### config.mk
export PLATFORM = asap7
export DESIGN_NAME = button_repeat_flat
export DESIGN_NICKNAME = d
export VERILOG_FILES = /design/src/rtl/button_repeat_pkg.sv /design/src/rtl/button_repeat_if.sv /design/src/rtl/button_repeat.sv /design/src/flat_wrapper.sv
export SDC_FILE = /design/constraint.sdc
export NUM_CORES = 1
export LEC_CHECK = 0
export BUFFER_PORTS_ARGS = -buffer_cell BUFx3_ASAP7_75t_R
export CORE_AREA = 1.5 1.5 5.6 5.8
export CORNER = BC
export DETAILED_ROUTE_END_ITERATION = 6
export DIE_AREA = 0 0 7.1 7.3
export HOLD_SLACK_MARGIN = 6.0
export SLEW_MARGIN = 40
export SYNTH_ARGS = -nofsm -noshare
export SYNTH_HDL_FRONTEND = slang
export SYNTH_SLANG_ARGS = --single-unit
export TNS_END_PERCENT = 10
### constraint.sdc
# times in ps, capacitances in fF
create_clock -name clk -period 90 [get_ports clk]
set_clock_uncertainty 15 [all_clocks]
set_input_delay 9 -clock clk [delete_from_list [all_inputs] [get_ports clk]]
set_output_delay 9 -clock clk [all_outputs]
set_load 5 [all_outputs]
### src/rtl/button_repeat_pkg.sv
// ---------------------------------------------------------------------------
// btn_pkg: shared types and constants for the button_repeat block.
//   btn_state_t   : FSM state encoding (IDLE / WAIT / REPEAT)
//   HOLD          : state used when the auto-repeat build option is off;
//                   it reuses the WAIT encoding
//   BTN_CNT_W     : width of the tick counter and of the step counter
//   BTN_STEPS_MAX : saturation value of the per-hold step counter
//   btn_sat_inc() : increment that stops at BTN_STEPS_MAX
// ---------------------------------------------------------------------------
package btn_pkg;

    localparam int BTN_CNT_W     = 8;
    localparam int BTN_STEPS_MAX = 255;

    typedef enum logic [1:0] {
        IDLE   = 2'd0,
        WAIT   = 2'd1,
        REPEAT = 2'd2
    } btn_state_t;

    // Single held state of the build without auto-repeat.
    localparam btn_state_t HOLD = WAIT;

    function automatic logic [BTN_CNT_W-1:0] btn_sat_inc(input logic [BTN_CNT_W-1:0] v);
        if (v == BTN_CNT_W'(BTN_STEPS_MAX)) begin
            return v;
        end
        return v + BTN_CNT_W'(1);
    endfunction

endpackage

### src/rtl/button_repeat_if.sv
// ---------------------------------------------------------------------------
// button_repeat_if: signal bundle between a debouncer/driver and the
// button_repeat block.
//   pulse : sampling tick, one clk wide (driver -> block)
//   yes   : debounced button level (driver -> block)
//   step  : one-clk move strobe (block -> driver)
//   held  : button is being held (block -> driver)
//   steps : moves issued in the current hold, saturating (block -> driver)
// Modports: master = driver side, slave = button_repeat side.
// ---------------------------------------------------------------------------
interface button_repeat_if;
    import btn_pkg::*;

    logic                 pulse;
    logic                 yes;
    logic                 step;
    logic                 held;
    logic [BTN_CNT_W-1:0] steps;

    modport master (
        output pulse,
        output yes,
        input  step,
        input  held,
        input  steps
    );

    modport slave (
        input  pulse,
        input  yes,
        output step,
        output held,
        output steps
    );

endinterface

### src/rtl/button_repeat.sv
// ---------------------------------------------------------------------------
// button_repeat: turns a debounced button level into paddle-move strobes
// with typematic auto-repeat. A press gives one step immediately; holding
// gives a first repeat DELAY_TICKS sampling ticks later and then one step
// every RATE_TICKS ticks. Release returns to IDLE and clears the counters.
//
// Ports:
//   clk   : system clock, rising edge
//   rst   : asynchronous reset, active low
//   bus   : button_repeat_if.slave (pulse, yes in; step, held, steps out)
//
// Parameters:
//   DELAY_TICKS : ticks from the first step to the first repeat (1..255)
//   RATE_TICKS  : ticks between repeat steps (1..255)
//
// Build option: macro BUTTON_REPEAT_EN enables auto-repeat. Without it the
// block issues exactly one step per press and steps stays at 1 until
// release; the tick counter and both parameters are then not used by the
// logic, only range-checked.
//
// All outputs come straight from flops.
// ---------------------------------------------------------------------------
module button_repeat
    import btn_pkg::*;
#(
    parameter int DELAY_TICKS = 8,
    parameter int RATE_TICKS  = 2
) (
    input  logic         clk,
    input  logic         rst,
    button_repeat_if.slave bus
);

    // Reject illegal timing parameters at elaboration.
    if (DELAY_TICKS < 1 || DELAY_TICKS > 255) begin : g_bad_delay
        $error("button_repeat: DELAY_TICKS=%0d outside 1..255", DELAY_TICKS);
    end
    if (RATE_TICKS < 1 || RATE_TICKS > 255) begin : g_bad_rate
        $error("button_repeat: RATE_TICKS=%0d outside 1..255", RATE_TICKS);
    end

    btn_state_t           state_q, state_d;
    logic                 step_q,  step_d;
    logic                 held_q,  held_d;
    logic [BTN_CNT_W-1:0] steps_q, steps_d;

`ifdef BUTTON_REPEAT_EN

    localparam logic [BTN_CNT_W-1:0] DELAY_LAST = BTN_CNT_W'(DELAY_TICKS - 1);
    localparam logic [BTN_CNT_W-1:0] RATE_LAST  = BTN_CNT_W'(RATE_TICKS - 1);

    logic [BTN_CNT_W-1:0] cnt_q, cnt_d;

    always_comb begin
        state_d = state_q;
        cnt_d   = cnt_q;
        steps_d = steps_q;
        step_d  = 1'b0;

        case (state_q)
            IDLE: begin
                // A tick arriving on the press edge is deliberately not counted.
                if (bus.yes) begin
                    state_d = WAIT;
                    step_d  = 1'b1;
                    cnt_d   = '0;
                    steps_d = BTN_CNT_W'(1);
                end
            end
            WAIT, REPEAT: begin
                // Release takes priority over a terminal tick on the same edge.
                if (!bus.yes) begin
                    state_d = IDLE;
                    cnt_d   = '0;
                    steps_d = '0;
                end else if (bus.pulse) begin
                    if (cnt_q == ((state_q == WAIT) ? DELAY_LAST : RATE_LAST)) begin
                        state_d = REPEAT;
                        step_d  = 1'b1;
                        cnt_d   = '0;
                        steps_d = btn_sat_inc(steps_q);
                    end else begin
                        cnt_d = cnt_q + BTN_CNT_W'(1);
                    end
                end
            end
            default: begin
                state_d = IDLE;
                cnt_d   = '0;
                steps_d = '0;
            end
        endcase

        held_d = (state_d != IDLE);
    end

    always_ff @(posedge clk or negedge rst) begin
        if (!rst) begin
            cnt_q <= '0;
        end else begin
            cnt_q <= cnt_d;
        end
    end

`else

    // The tick is irrelevant without auto-repeat; keep lint quiet about it.
    logic unused_pulse;
    assign unused_pulse = bus.pulse;

    always_comb begin
        state_d = state_q;
        steps_d = steps_q;
        step_d  = 1'b0;

        case (state_q)
            IDLE: begin
                if (bus.yes) begin
                    state_d = HOLD;
                    step_d  = 1'b1;
                    steps_d = BTN_CNT_W'(1);
                end
            end
            HOLD: begin
                if (!bus.yes) begin
                    state_d = IDLE;
                    steps_d = '0;
                end
            end
            default: begin
                state_d = IDLE;
                steps_d = '0;
            end
        endcase

        held_d = (state_d != IDLE);
    end

`endif

    always_ff @(posedge clk or negedge rst) begin
        if (!rst) begin
            state_q <= IDLE;
            step_q  <= 1'b0;
            held_q  <= 1'b0;
            steps_q <= '0;
        end else begin
            state_q <= state_d;
            step_q  <= step_d;
            held_q  <= held_d;
            steps_q <= steps_d;
        end
    end

    assign bus.step  = step_q;
    assign bus.held  = held_q;
    assign bus.steps = steps_q;

endmodule

### src/flat_wrapper.sv
// flat-port wrapper written by rule: the top's interface ports become plain ports
module button_repeat_flat import btn_pkg::*;
#(
    parameter int DELAY_TICKS = 8,
    parameter int RATE_TICKS  = 2
)
  (clk, rst, bus_pulse, bus_yes, bus_step, bus_held, bus_steps);
  button_repeat_if bus_i ();
  input  logic clk;
  input  logic rst;
  input wire logic [$bits(bus_i.pulse)-1:0] bus_pulse;
  input wire logic [$bits(bus_i.yes)-1:0] bus_yes;
  output wire logic [$bits(bus_i.step)-1:0] bus_step;
  output wire logic [$bits(bus_i.held)-1:0] bus_held;
  output wire logic [$bits(bus_i.steps)-1:0] bus_steps;
  assign bus_i.pulse = bus_pulse;
  assign bus_i.yes = bus_yes;
  assign bus_step = bus_i.step;
  assign bus_held = bus_i.held;
  assign bus_steps = bus_i.steps;
  button_repeat #(.DELAY_TICKS(DELAY_TICKS), .RATE_TICKS(RATE_TICKS)) u_core (.clk(clk), .rst(rst), .bus(bus_i));
endmodule
## Word level (Yosys, flattened, before mapping)

Index checks and enable logic that the tools add are counted.

| word-level totals | value |
|---|---|
| register bits | 12 |
| bits of input ports | 4 |
| output and inout bits | 10 |
| logic and storage cells | 18 |

| operators by class | value |
|---|---|
| equality and inequality tests | 3 |
| muxes and demuxes | 8 |
| reductions and logical operators | 3 |

Operators with widths:

| cell | number |
|---|---|
| $mux W8 | 2 |
| $pmux W8 S2 | 1 |
| $mux W2 | 2 |
| $ne A2 B2 Y1 const B | 2 |
| $pmux W2 S2 | 1 |
| $eq A2 B1 Y1 const B | 1 |
| $logic_not A2 Y1 | 1 |
| $mux W1 | 2 |
| $reduce_and A2 Y1 | 1 |
| $reduce_bool A2 Y1 | 1 |

## Logic depth before layout (Yosys ltp)

Gate-level depths: netlist of the first run.

| logic depth | value |
|---|---|
| word-level depth | 3 |
| gate-level depth with buffers | 2 |
| depth with buffers taken out | 2 |

## Least setup slack after synthesis of the first run

OpenSTA, ideal clock, no wires.

| timing | value |
|---|---|
| kind | register to register |
| from | register, netlist name u_core.bus.steps[0] |
| to | register u_core.steps_q[0], in the netlist u_core.bus.steps[0] |
| library setup time | 14.7 ps |
| arrival time | 73.1 ps |
| data required time | 60.3 ps |
| path slack | -12.8 ps |
| stages on the path, launching flop included | 3 |
| buffers on the path | 0 |
| period minus slack after synthesis | 102.8 ps |
| path through | DFFASRHQNx1 > INVx3 > MAJx2 |

RTL lines:

| item | line | source |
|---|---|---|
| end signal: assignment | button_repeat.sv:151 | `steps_q <= steps_d;` |
| end: declaration | button_repeat.sv:45 | `logic [BTN_CNT_W-1:0] steps_q, steps_d;` |

## Worst setup path after layout of the first run

| timing | value |
|---|---|
| from | register u_core.steps_q[0], in the netlist u_core.bus.steps[0] |
| to | output port bus_steps[0] |

RTL lines:

| item | line | source |
|---|---|---|
| end: declaration | flat_wrapper.sv:15 | `output wire logic [$bits(bus_i.steps)-1:0] bus_steps;` |

No word-level cell between the ends.

==> results of run 1 <==
==> kinds of logic (layout without fill, tap and decap cells) <==
group / Yosys count / in the layout / synth area share (%)
buffers and inverters: 11 / 22 / 34.0
other: 2 / 10 / 4.00
DFF: 3 / 3 / 52.0
adders and majority gates: 1 / 1 / 6.00
and+or+nand+nor: 1 / 1 / 4.00
==> final timing paths <==
path                                           from             endpoint  slack, ps  cells past startpoint
worst max-delay path            u_core.bus.steps[0]         bus_steps[0]        -27                      2
max in group asynchronous                       rst    u_core.state_q[0]         30                      6
worst min register to register  u_core.bus.steps[0]  u_core.bus.steps[0]         39                      2
worst max register to register    u_core.state_q[0]  u_core.bus.steps[0]        -12                      2
worst min-delay path                            rst  u_core.bus.steps[0]         18                      6
min in group clk                            bus_yes    u_core.state_q[0]         18                      5
==> sequential cells by signal, indices dropped and copies added (netlist names) <==
name and count:
u_core.bus.step 1, u_core.bus.steps 1, u_core.state_q 1
==> where the power goes <==
part / internal (mW) / total (mW) / switching (mW) / leakage [nW]
Sequential: 0.0427 / 0.0447 / 0.00201 / 0.348
Combinational: 0.0192 / 0.0461 / 0.0269 / 1.17
Clock: 0.0579 / 0.0841 / 0.0262 / 0.174
==> worst register-to-register path: stages, from the launching register on <==
cell	delay, ps
DFFASRHQNx1_ASAP7_75t_R	41
BUFx3_ASAP7_75t_R	16
MAJx2_ASAP7_75t_R	17
==> placed cells by master (no fill, tap or decap), drive strengths merged <==
cell / instances
AND2: 1
BUF: 19
DFFASRHQN: 3
INV: 3
MAJ: 1
TIEHI: 3
TIELO: 7
==> through the flow <==
step	power, mW	cells
finish	0.175	67
global route	0.182	67
detailed placement	0.0795	53
floorplan	0.0770	26
CTS	0.177	67
global placement	0.0793	53
==> per-layer routing <==
layer	track usage [%]	share of wire, %	vias up
M7	0	0	-
M6	0	0	0
M5	2.54	17	0
M4	1.78	21	10
M3	1.95	34	18
M2	1.62	28	71
M1	-	-	69
==> area by class of cell <==
| class | count | area [um2] | area share [%] |
|---|---|---|---|
| Timing Repair Buffer | 15 | 1.24 | 28.4 |
| Sequential cell | 3 | 1.14 | 26.1 |
| Tap cell | 30 | 0.875 | 20.1 |
| Tie cell | 10 | 0.437 | 10.0 |
| Clock buffer | 4 | 0.292 | 6.69 |
| Multi-Input combinational cell | 2 | 0.219 | 5.02 |
| Inverter | 3 | 0.160 | 3.68 |
==> timing repair <==
action                     in CTS  in global routing
setup buffers                   1                  0
pin swaps                       1                  0
setup endpoints to repair       5                  5
hold endpoints to repair        6                  0
hold buffers                    9                  0
resized for setup               2                  0
==> results.md, run 1 <==
* Status: finished with violations
* Violations in the final reports: setup timing
* Top-Level Pins at 14
* CP top delay family: flip-flops
* WP buf/inv at 2
* Worst setup slack before clock tree synthesis at -7.52 ps
* Slew headroom at 93.0%
* Via count at 168
* Largest area contributor in the netlist: DFFASRHQNx1_ASAP7_75t_R
* Areal power density over the cells at 40100 mW/mm2
* Wire length of the first global-routing pass at 74 um
* Diodes inserted at 0
* Crit path capture type: output pin
* Fillers at 91
* Detail-routed net length per standard cell at 0.701 um
* Netlist Area Pre-Place at 2.19 um2
* Mapped Cells at 18
* Fraction of layout cells with a size suffix above 1 at 59.5%
* # nets final at 42
* Global placement routability congestion at 0.465
* Post-detail-place hpwl at 38.2 um
* Tightest Hold Check Type: input port to asynchronous set/reset pin
* Pins Over Slew Limit at 0
* Worst Path Class, Setup: register to output pin
* Library cell with the highest instance count after synthesis: BUFx2_ASAP7_75t_R
* Remaining global-route overflow at 0
* Ys async rst share at 100%
* Number of distinct library cells after synthesis at 8
* Crit path setup slack, layout at -26.6 ps
* Area delta synth->final at 99.3%
* Most instantiated cells after synthesis: 8 x BUFx2_ASAP7_75t_R, 3 x DFFASRHQNx1_ASAP7_75t_R, 2 x INVx1_ASAP7_75t_R
* Hold Fails Final Rpt at 0
* RSZ-0062 raised after global routing: yes
* TNS Setup at -96.0 ps
* Required time reported for the critical path endpoint at 66 ps
* Number of violations of the max-capacitance limit at 0
* Peak clock frequency supported by timing at 8580 MHz
* Row count at 15
* Worst path arrival time at 93 ps
* Placed inst area at 3.27 um2
* Sinks on the clock net at 3
* Yosys warns at 1
* Maximum count of clock buffers along a single path at 2
* Static leakage at 1.69 nW
* Max IR drop VDD at 3.59 mV
* Final worst hold slack at 17.5 ps
* Die footprint at 51.8 um2
* Cell with the largest stage delay on the worst path: DFFASRHQNx1_ASAP7_75t_R
* Pin count of the biggest net entering global routing at 4
* Slew at the pin with the worst max-slew slack at 22.4 ps
* Area of the placeable core at 16.4 um2
* Crit-path cells: INVx3 > BUFx6f
* Number of H-tree levels at 1
* Top FF cell, synth: DFFASRHQNx1_ASAP7_75t_R
* Number of global-route vias before repair at 206
* IO Port Bufs at 5
* Slowest stage delay, CP at 43 ps
* Kind of start point of the critical path: register
* M2 wire length at 13 um
* Die Ht at 7.30 um
* Tot GR Track Use at 1.50%
* Share of synthesized area occupied by flip-flops and latches at 52.0%
* Post-layout util at 26.6%
* CTS buffer count at 3
* Root buffer cell: BUFx2_ASAP7_75t_R
* Clock tree from TritonCTS: done
* Final critical-path share of the clock period at 130%
* Initial Util at 13.3%
* Setup Viol. Count Final at 5
* DR DRC count at 0
* First-pass DRT Iterations at 1
* Post-Syn Area per Cell at 0.122 um2
* Max FO, Critical Path at 2
* Proportion of netlist area held by the largest area contributor at 52.0%
* Final worst path period need at 117 ps
* M4 wire length at 10 um
* Iteration-0 DRC Markers at 0
* Clock latency at the later pin of the worst-skew pair at 25 ps
* Clock edge transition at the registers on the reported setup and hold paths at 7 ps
* Die W at 7.10 um
* Cell area after layout at 4.36 um2
* M3 routed WL at 16 um
* Antenna-violating nets left at 0
* Largest cells by area after synthesis: DFFASRHQNx1_ASAP7_75t_R 52%, BUFx2_ASAP7_75t_R 27%, MAJx2_ASAP7_75t_R 6.0%
* Flip-flop and latch count after synthesis at 3
* DR vias/cell at 2.51
* Post-Route WL at 47 um
Note: power is estimated with default switching activity, not from simulation.
==> run 2: changes to the inputs <==
--- a/config.mk
+++ b/config.mk
@@ -11,6 +11,7 @@
 export DETAILED_ROUTE_END_ITERATION = 6
 export DIE_AREA = 0 0 7.1 7.3
 export HOLD_SLACK_MARGIN = 6.0
+export PLACE_DENSITY_LB_ADDON = 0.15
 export SLEW_MARGIN = 40
 export SYNTH_ARGS = -nofsm -noshare
 export SYNTH_HDL_FRONTEND = slang
==> results.md, run 2 (synthesis gave the netlist of run 1 again) <==
* Root buffer cell: BUFx2_ASAP7_75t_R (unchanged)
* Slew headroom at 92.5% (was 93.0%)
* Remaining global-route overflow at 0 (unchanged)
* Row count at 15 (unchanged)
* Post-Route WL at 54 um (was 47 um)
* Violations in the final reports: setup timing (unchanged)
* Critical Path Start: u_core.state_q[0] (was u_core.bus.steps[0])
* Antenna-violating nets left at 0 (unchanged)
* Clock edge transition at the registers on the reported setup and hold paths at 8 ps (was 7 ps)
* Final critical-path share of the clock period at 135% (was 130%)
* Sinks on the clock net at 3 (unchanged)
* Die Ht at 7.30 um (unchanged)
* Crit path setup slack, layout at -31.5 ps (was -26.6 ps)
* TNS Setup at -96.3 ps (was -96.0 ps)
* Clock tree from TritonCTS: done (unchanged)
* Area of the placeable core at 16.4 um2 (unchanged)
* DR DRC count at 0 (unchanged)
* Pwr Total at 177 uW (was 175 uW)
* Peak clock frequency supported by timing at 8230 MHz (was 8580 MHz)
* Most common cell after layout, fill and taps aside: BUFx2_ASAP7_75t_R (unchanged)
* Area delta synth->final at 96.0% (was 99.3%)
* Worst setup slack before clock tree synthesis at -7.35 ps (was -7.52 ps)
* Post-Layout Cell Count at 66 (was 67)
* Diodes inserted at 0 (unchanged)
* Die W at 7.10 um (unchanged)
* Iteration-0 DRC Markers at 0 (unchanged)
* Top-Level Pins at 14 (unchanged)
* First-pass DRT Iterations at 1 (unchanged)
* Placed inst area at 3.27 um2 (unchanged)
* Die footprint at 51.8 um2 (unchanged)
* Critical register-to-register path endpoint: u_core.bus.steps[0] (unchanged)
* Tot GR Track Use at 1.51% (was 1.50%)
* R2R depth at 2 (unchanged)
* Hold Fails Final Rpt at 0 (unchanged)
* CTS buffer count at 3 (unchanged)
* Final worst path period need at 121 ps (was 117 ps)
* Max IR drop VDD at 4.64 mV (was 3.59 mV)
* Required time reported for the critical path endpoint at 66 ps (about the same)
* Worst path arrival time at 97 ps (was 93 ps)
* Maximum count of clock buffers along a single path at 2 (unchanged)
* Fraction of layout cells with a size suffix above 1 at 58.3% (was 59.5%)
* Number of violations of the max-capacitance limit at 0 (unchanged)
* Post-layout util at 26.1% (was 26.6%)
* Pin count of the biggest net entering global routing at 4 (unchanged)
* Status: finished with violations (unchanged)
* Commonest non-fill, non-tap cells in the layout: 12 x BUFx2_ASAP7_75t_R, 7 x TIELOx1_ASAP7_75t_R, 5 x BUFx3_ASAP7_75t_R (was 13 x BUFx2_ASAP7_75t_R, 7 x TIELOx1_ASAP7_75t_R, 5 x BUFx3_ASAP7_75t_R)
* Wire length of the first global-routing pass at 79 um (was 74 um)
* Max FO, Critical Path at 3 (was 2)
* IO Port Bufs at 5 (unchanged)
* DR vias/cell at 2.64 (was 2.51)
* Cell count after placement at 53 (unchanged)
* Slew at the pin with the worst max-slew slack at 24.1 ps (was 22.4 ps)
* Flop2flop setup slack at -15 ps (was -12 ps)
* Detail-routed net length per standard cell at 0.818 um (was 0.701 um)
* Number of global-route vias before repair at 180 (was 206)
* Worst Path Class, Setup: register to output pin (unchanged)
* Pins Over Slew Limit at 0 (unchanged)
* Tightest Hold Check Type: input port to asynchronous set/reset pin (unchanged)
* Final worst hold slack at 6.09 ps (was 17.5 ps)
* # nets final at 41 (was 42)
* Static leakage at 1.64 nW (was 1.69 nW)
* Global placement routability congestion at 0.457 (was 0.465)
* Kind of start point of the critical path: register (unchanged)
* Startpoint of the most critical register-to-register path: u_core.state_q[0] (unchanged)
* Areal power density over the cells at 41200 mW/mm2 (was 40100 mW/mm2)
* Cell area after layout at 4.29 um2 (was 4.36 um2)
* Crit path capture type: output pin (unchanged)
* Via count at 174 (was 168)
* Number of H-tree levels at 1 (unchanged)
* Post-detail-place hpwl at 41.3 um (was 38.2 um)
* Critical path capture point: bus_held (was bus_steps[0])
* Setup Viol. Count Final at 4 (was 5)
* Clock latency at the later pin of the worst-skew pair at 25 ps (about the same)
* Initial Util at 13.3% (unchanged)
* RSZ-0062 raised after global routing: yes (unchanged)
[run 2: changes by cell type in the layout (fill, tap and decap cells not counted)]
cell and delta:
BUFx2_ASAP7_75t_R -1
[run 2: area by class of cell]
type | instances | area, um2
clock buffers | 4 | 0.292
fillers | 86 | 12.1
inverters | 3 | 0.160
multi-input cells | 2 | 0.219
flip-flops and latches | 3 | 1.14
well taps | 30 | 0.875
tie cells | 10 | 0.437
repair buffers | 14 | 1.17
[run 2: power by group]
| part | switching, mW | leakage, nW | total (mW) | internal (mW) |
|---|---|---|---|---|
| sequential | 0.00235 | 0.348 | 0.0450 | 0.0427 |
| combinational | 0.0269 | 1.12 | 0.0455 | 0.0185 |
| clock | 0.0283 | 0.174 | 0.0863 | 0.0580 |
[run 2: how the worst min path moves through the flow]
stage / startpoint / end / slack (ps)
6_report: rst / u_core.state_q[0] / 6
3_3_place_gp: rst / u_core.bus.steps[0] / -13
2_1_floorplan: rst / u_core.bus.step / -23
4_1_cts: rst / u_core.state_q[0] / 6
3_5_place_dp: rst / u_core.bus.step / -13
5_1_grt: rst / u_core.state_q[0] / 7
[run 2: metal layers]
| layer | wire, um | vias to the layer above | track usage (%) |
|---|---|---|---|
| M1 | - | 68 | - |
| M2 | 16 | 80 | 1.75 |
| M3 | 19 | 18 | 2.14 |
| M4 | 8 | 8 | 1.14 |
| M5 | 10 | 0 | 2.88 |
| M6 | 0 | 0 | 0 |
| M7 | 0 | - | 0 |
[run 2: critical path, cell delays in order, from the launching register on]
cell	delay [ps]
DFFASRHQNx1_ASAP7_75t_R	45
INVx1_ASAP7_75t_R	9
BUFx3_ASAP7_75t_R	17
[run 2: what timing repair did]
action,in CTS,in global routing
endpoints found under the setup margin,5,5
setup buffers,0,1
resized for setup,2,0
pin swaps,1,1
hold buffers,8,0
gates cloned,0,0
endpoints found under the hold margin,6,0
==> run 3: changes to the inputs <==
--- a/config.mk
+++ b/config.mk
@@ -8,10 +8,12 @@
 export BUFFER_PORTS_ARGS = -buffer_cell BUFx3_ASAP7_75t_R
 export CORE_AREA = 1.5 1.5 5.6 5.8
 export CORNER = BC
+export CTS_CLUSTER_SIZE = 20
 export DETAILED_ROUTE_END_ITERATION = 6
 export DIE_AREA = 0 0 7.1 7.3
 export HOLD_SLACK_MARGIN = 6.0
 export PLACE_DENSITY_LB_ADDON = 0.15
+export SETUP_SLACK_MARGIN = 30.0
 export SLEW_MARGIN = 40
 export SYNTH_ARGS = -nofsm -noshare
 export SYNTH_HDL_FRONTEND = slang
==> results.md, run 3 (synthesis gave the netlist of run 1 again) <==
* Remaining global-route overflow at 0 (unchanged)
* Worst path arrival time at 98 ps (was 97 ps)
* Areal power density over the cells at 42200 mW/mm2 (was 41200 mW/mm2)
* Maximum count of clock buffers along a single path at 2 (unchanged)
* Static leakage at 1.56 nW (was 1.64 nW)
* Cell count after placement at 53 (unchanged)
* Wire length of the first global-routing pass at 78 um (was 79 um)
* Number of violations of the max-capacitance limit at 0 (unchanged)
* Crit path capture type: output pin (unchanged)
* Hold Fails Final Rpt at 1 (was 0)
* First-pass DRT Iterations at 1 (unchanged)
* Iteration-0 DRC Markers at 0 (unchanged)
* RSZ-0062 raised after global routing: yes (unchanged)
* Worst Hold Launch: bus_yes
* Tot GR Track Use at 1.50% (was 1.51%)
* Final worst path period need at 122 ps (was 121 ps)
* Slew at the pin with the worst max-slew slack at 24.4 ps (was 24.1 ps)
* CTS buffer count at 3 (unchanged)
* Crit path setup slack, layout at -31.8 ps (was -31.5 ps)
* Diodes inserted at 0 (unchanged)
* Die Ht at 7.30 um (unchanged)
* # nets final at 39 (was 41)
* Antenna-violating nets left at 0 (unchanged)
* Number of H-tree levels at 1 (unchanged)
* Post-detail-place hpwl at 41.3 um (unchanged)
* Most common cell after layout, fill and taps aside: BUFx2_ASAP7_75t_R (unchanged)
* Placed inst area at 3.27 um2 (unchanged)
* Pins Over Slew Limit at 0 (unchanged)
* Kind of start point of the critical path: register (unchanged)
* Tightest Hold Check Type: input port to register (was input port to asynchronous set/reset pin)
* M2 Track Usage GR at 1.68% (was 1.75%)
* M3 layer usage reported by global route at 2.14% (unchanged)
* Clock edge transition at the registers on the reported setup and hold paths at 8 ps (about the same)
* IO Port Bufs at 5 (unchanged)
* Violations in the final reports: hold timing, setup timing (was setup timing)
* R2R depth at 2 (unchanged)
* Row count at 15 (unchanged)
* Final worst hold slack at -6.15 ps (was 6.09 ps)
* Critical register-to-register path endpoint: u_core.bus.steps[0] (unchanged)
* Global placement routability congestion at 0.457 (unchanged)
* Number of global-route vias before repair at 180 (unchanged)
* Initial Util at 13.3% (unchanged)
* Top-Level Pins at 14 (unchanged)
* Slew headroom at 92.4% (was 92.5%)
* Post-layout util at 25.2% (was 26.1%)
* M4 Resource Use GR at 1.14% (unchanged)
* Worst Path Class, Setup: register to output pin (unchanged)
* Commonest non-fill, non-tap cells in the layout: 10 x BUFx2_ASAP7_75t_R, 7 x TIELOx1_ASAP7_75t_R, 5 x BUFx3_ASAP7_75t_R (was 12 x BUFx2_ASAP7_75t_R, 7 x TIELOx1_ASAP7_75t_R, 5 x BUFx3_ASAP7_75t_R)
* Flop2flop setup slack at -16 ps (was -15 ps)
* Cell area after layout at 4.14 um2 (was 4.29 um2)
* Area of the placeable core at 16.4 um2 (unchanged)
* Clock latency at the later pin of the worst-skew pair at 25 ps (about the same)
* Status: finished with violations (unchanged)
* Number of hold buffers added after CTS at 6 (was 8)
* Peak clock frequency supported by timing at 8210 MHz (was 8230 MHz)
* Global-route layer with the greatest usage: M5 (unchanged)
* Startpoint of the most critical register-to-register path: u_core.state_q[0] (unchanged)
* Required time reported for the critical path endpoint at 66 ps (about the same)
* Max IR drop VDD at 4.57 mV (was 4.64 mV)
* Fraction of layout cells with a size suffix above 1 at 55.9% (was 58.3%)
* DR vias/cell at 2.72 (was 2.64)
* Setup Viol. Count Final at 4 (unchanged)
* Worst hold path depth at 3
* Clock tree from TritonCTS: done (unchanged)
* Sinks on the clock net at 3 (unchanged)
* Via count at 174 (unchanged)
* Detail-routed net length per standard cell at 0.859 um (was 0.818 um)
* Die footprint at 51.8 um2 (unchanged)
* Post-Route WL at 55 um (was 54 um)
* DR DRC count at 0 (unchanged)
* Die W at 7.10 um (unchanged)
* Max FO, Critical Path at 3 (unchanged)
* Worst-case hold path end point: u_core.state_q[0]
* Area delta synth->final at 89.3% (was 96.0%)
* Pin count of the biggest net entering global routing at 4 (unchanged)
* Root buffer cell: BUFx2_ASAP7_75t_R (unchanged)
* Pwr Total at 175 uW (was 177 uW)
* Final critical-path share of the clock period at 135% (about the same)
* Post-Layout Cell Count at 64 (was 66)
[run 3: worst max-delay path, stage by stage (launching register included)]
cell and delay (ps):
DFFASRHQNx1_ASAP7_75t_R 45, INVx1_ASAP7_75t_R 9, BUFx3_ASAP7_75t_R 17
[run 3: timing repair]
action,in CTS,in global routing
endpoints found under the setup margin,5,5
resized for setup,2,0
pin swaps,1,1
endpoints found under the hold margin,6,1
setup buffers,0,1
[run 3: cell type report]
type	count	area [um2]
Sequential cell	3	1.14
Tap cell	30	0.875
Fill cell	87	12.3
Timing Repair Buffer	12	1.02
Multi-Input combinational cell	2	0.219
Inverter	3	0.160
Tie cell	10	0.437
Clock buffer	4	0.292
[run 3: worst max-delay path by stage]
stage,slack [ps],from,to,cells past startpoint
after CTS,-34,u_core.state_q[0],bus_held,2
after floorplan,-13,u_core.bus.steps[0],u_core.bus.steps[0],2
after detailed placement,-7,u_core.state_q[0],u_core.bus.steps[0],1
final,-32,u_core.state_q[0],bus_held,2
after global routing,-35,u_core.state_q[0],bus_held,2
after global placement,-7,u_core.state_q[0],u_core.bus.steps[0],1
[run 3: through the flow]
step / setup TNS (ps) / setup WS [ps]
4_1_cts: -93.8 / -34.2
3_3_place_gp: -17.2 / -6.87
2_1_floorplan: -14.7 / -12.8
3_5_place_dp: -18.5 / -7.35
6_report: -96.8 / -31.8
5_1_grt: -109 / -34.5
[run 3: metal layers]
layer	up-vias	routed length [um]
M1	64	-
M2	84	16
M3	18	20
M4	8	8
M5	0	10
M6	0	0
M7	-	0
[run 3: report_power, final]
part | internal (mW) | switching, mW
Sequential | 0.0427 | 0.00236
Combinational | 0.0171 | 0.0265
Clock | 0.0580 | 0.0283
Total | 0.118 | 0.0572
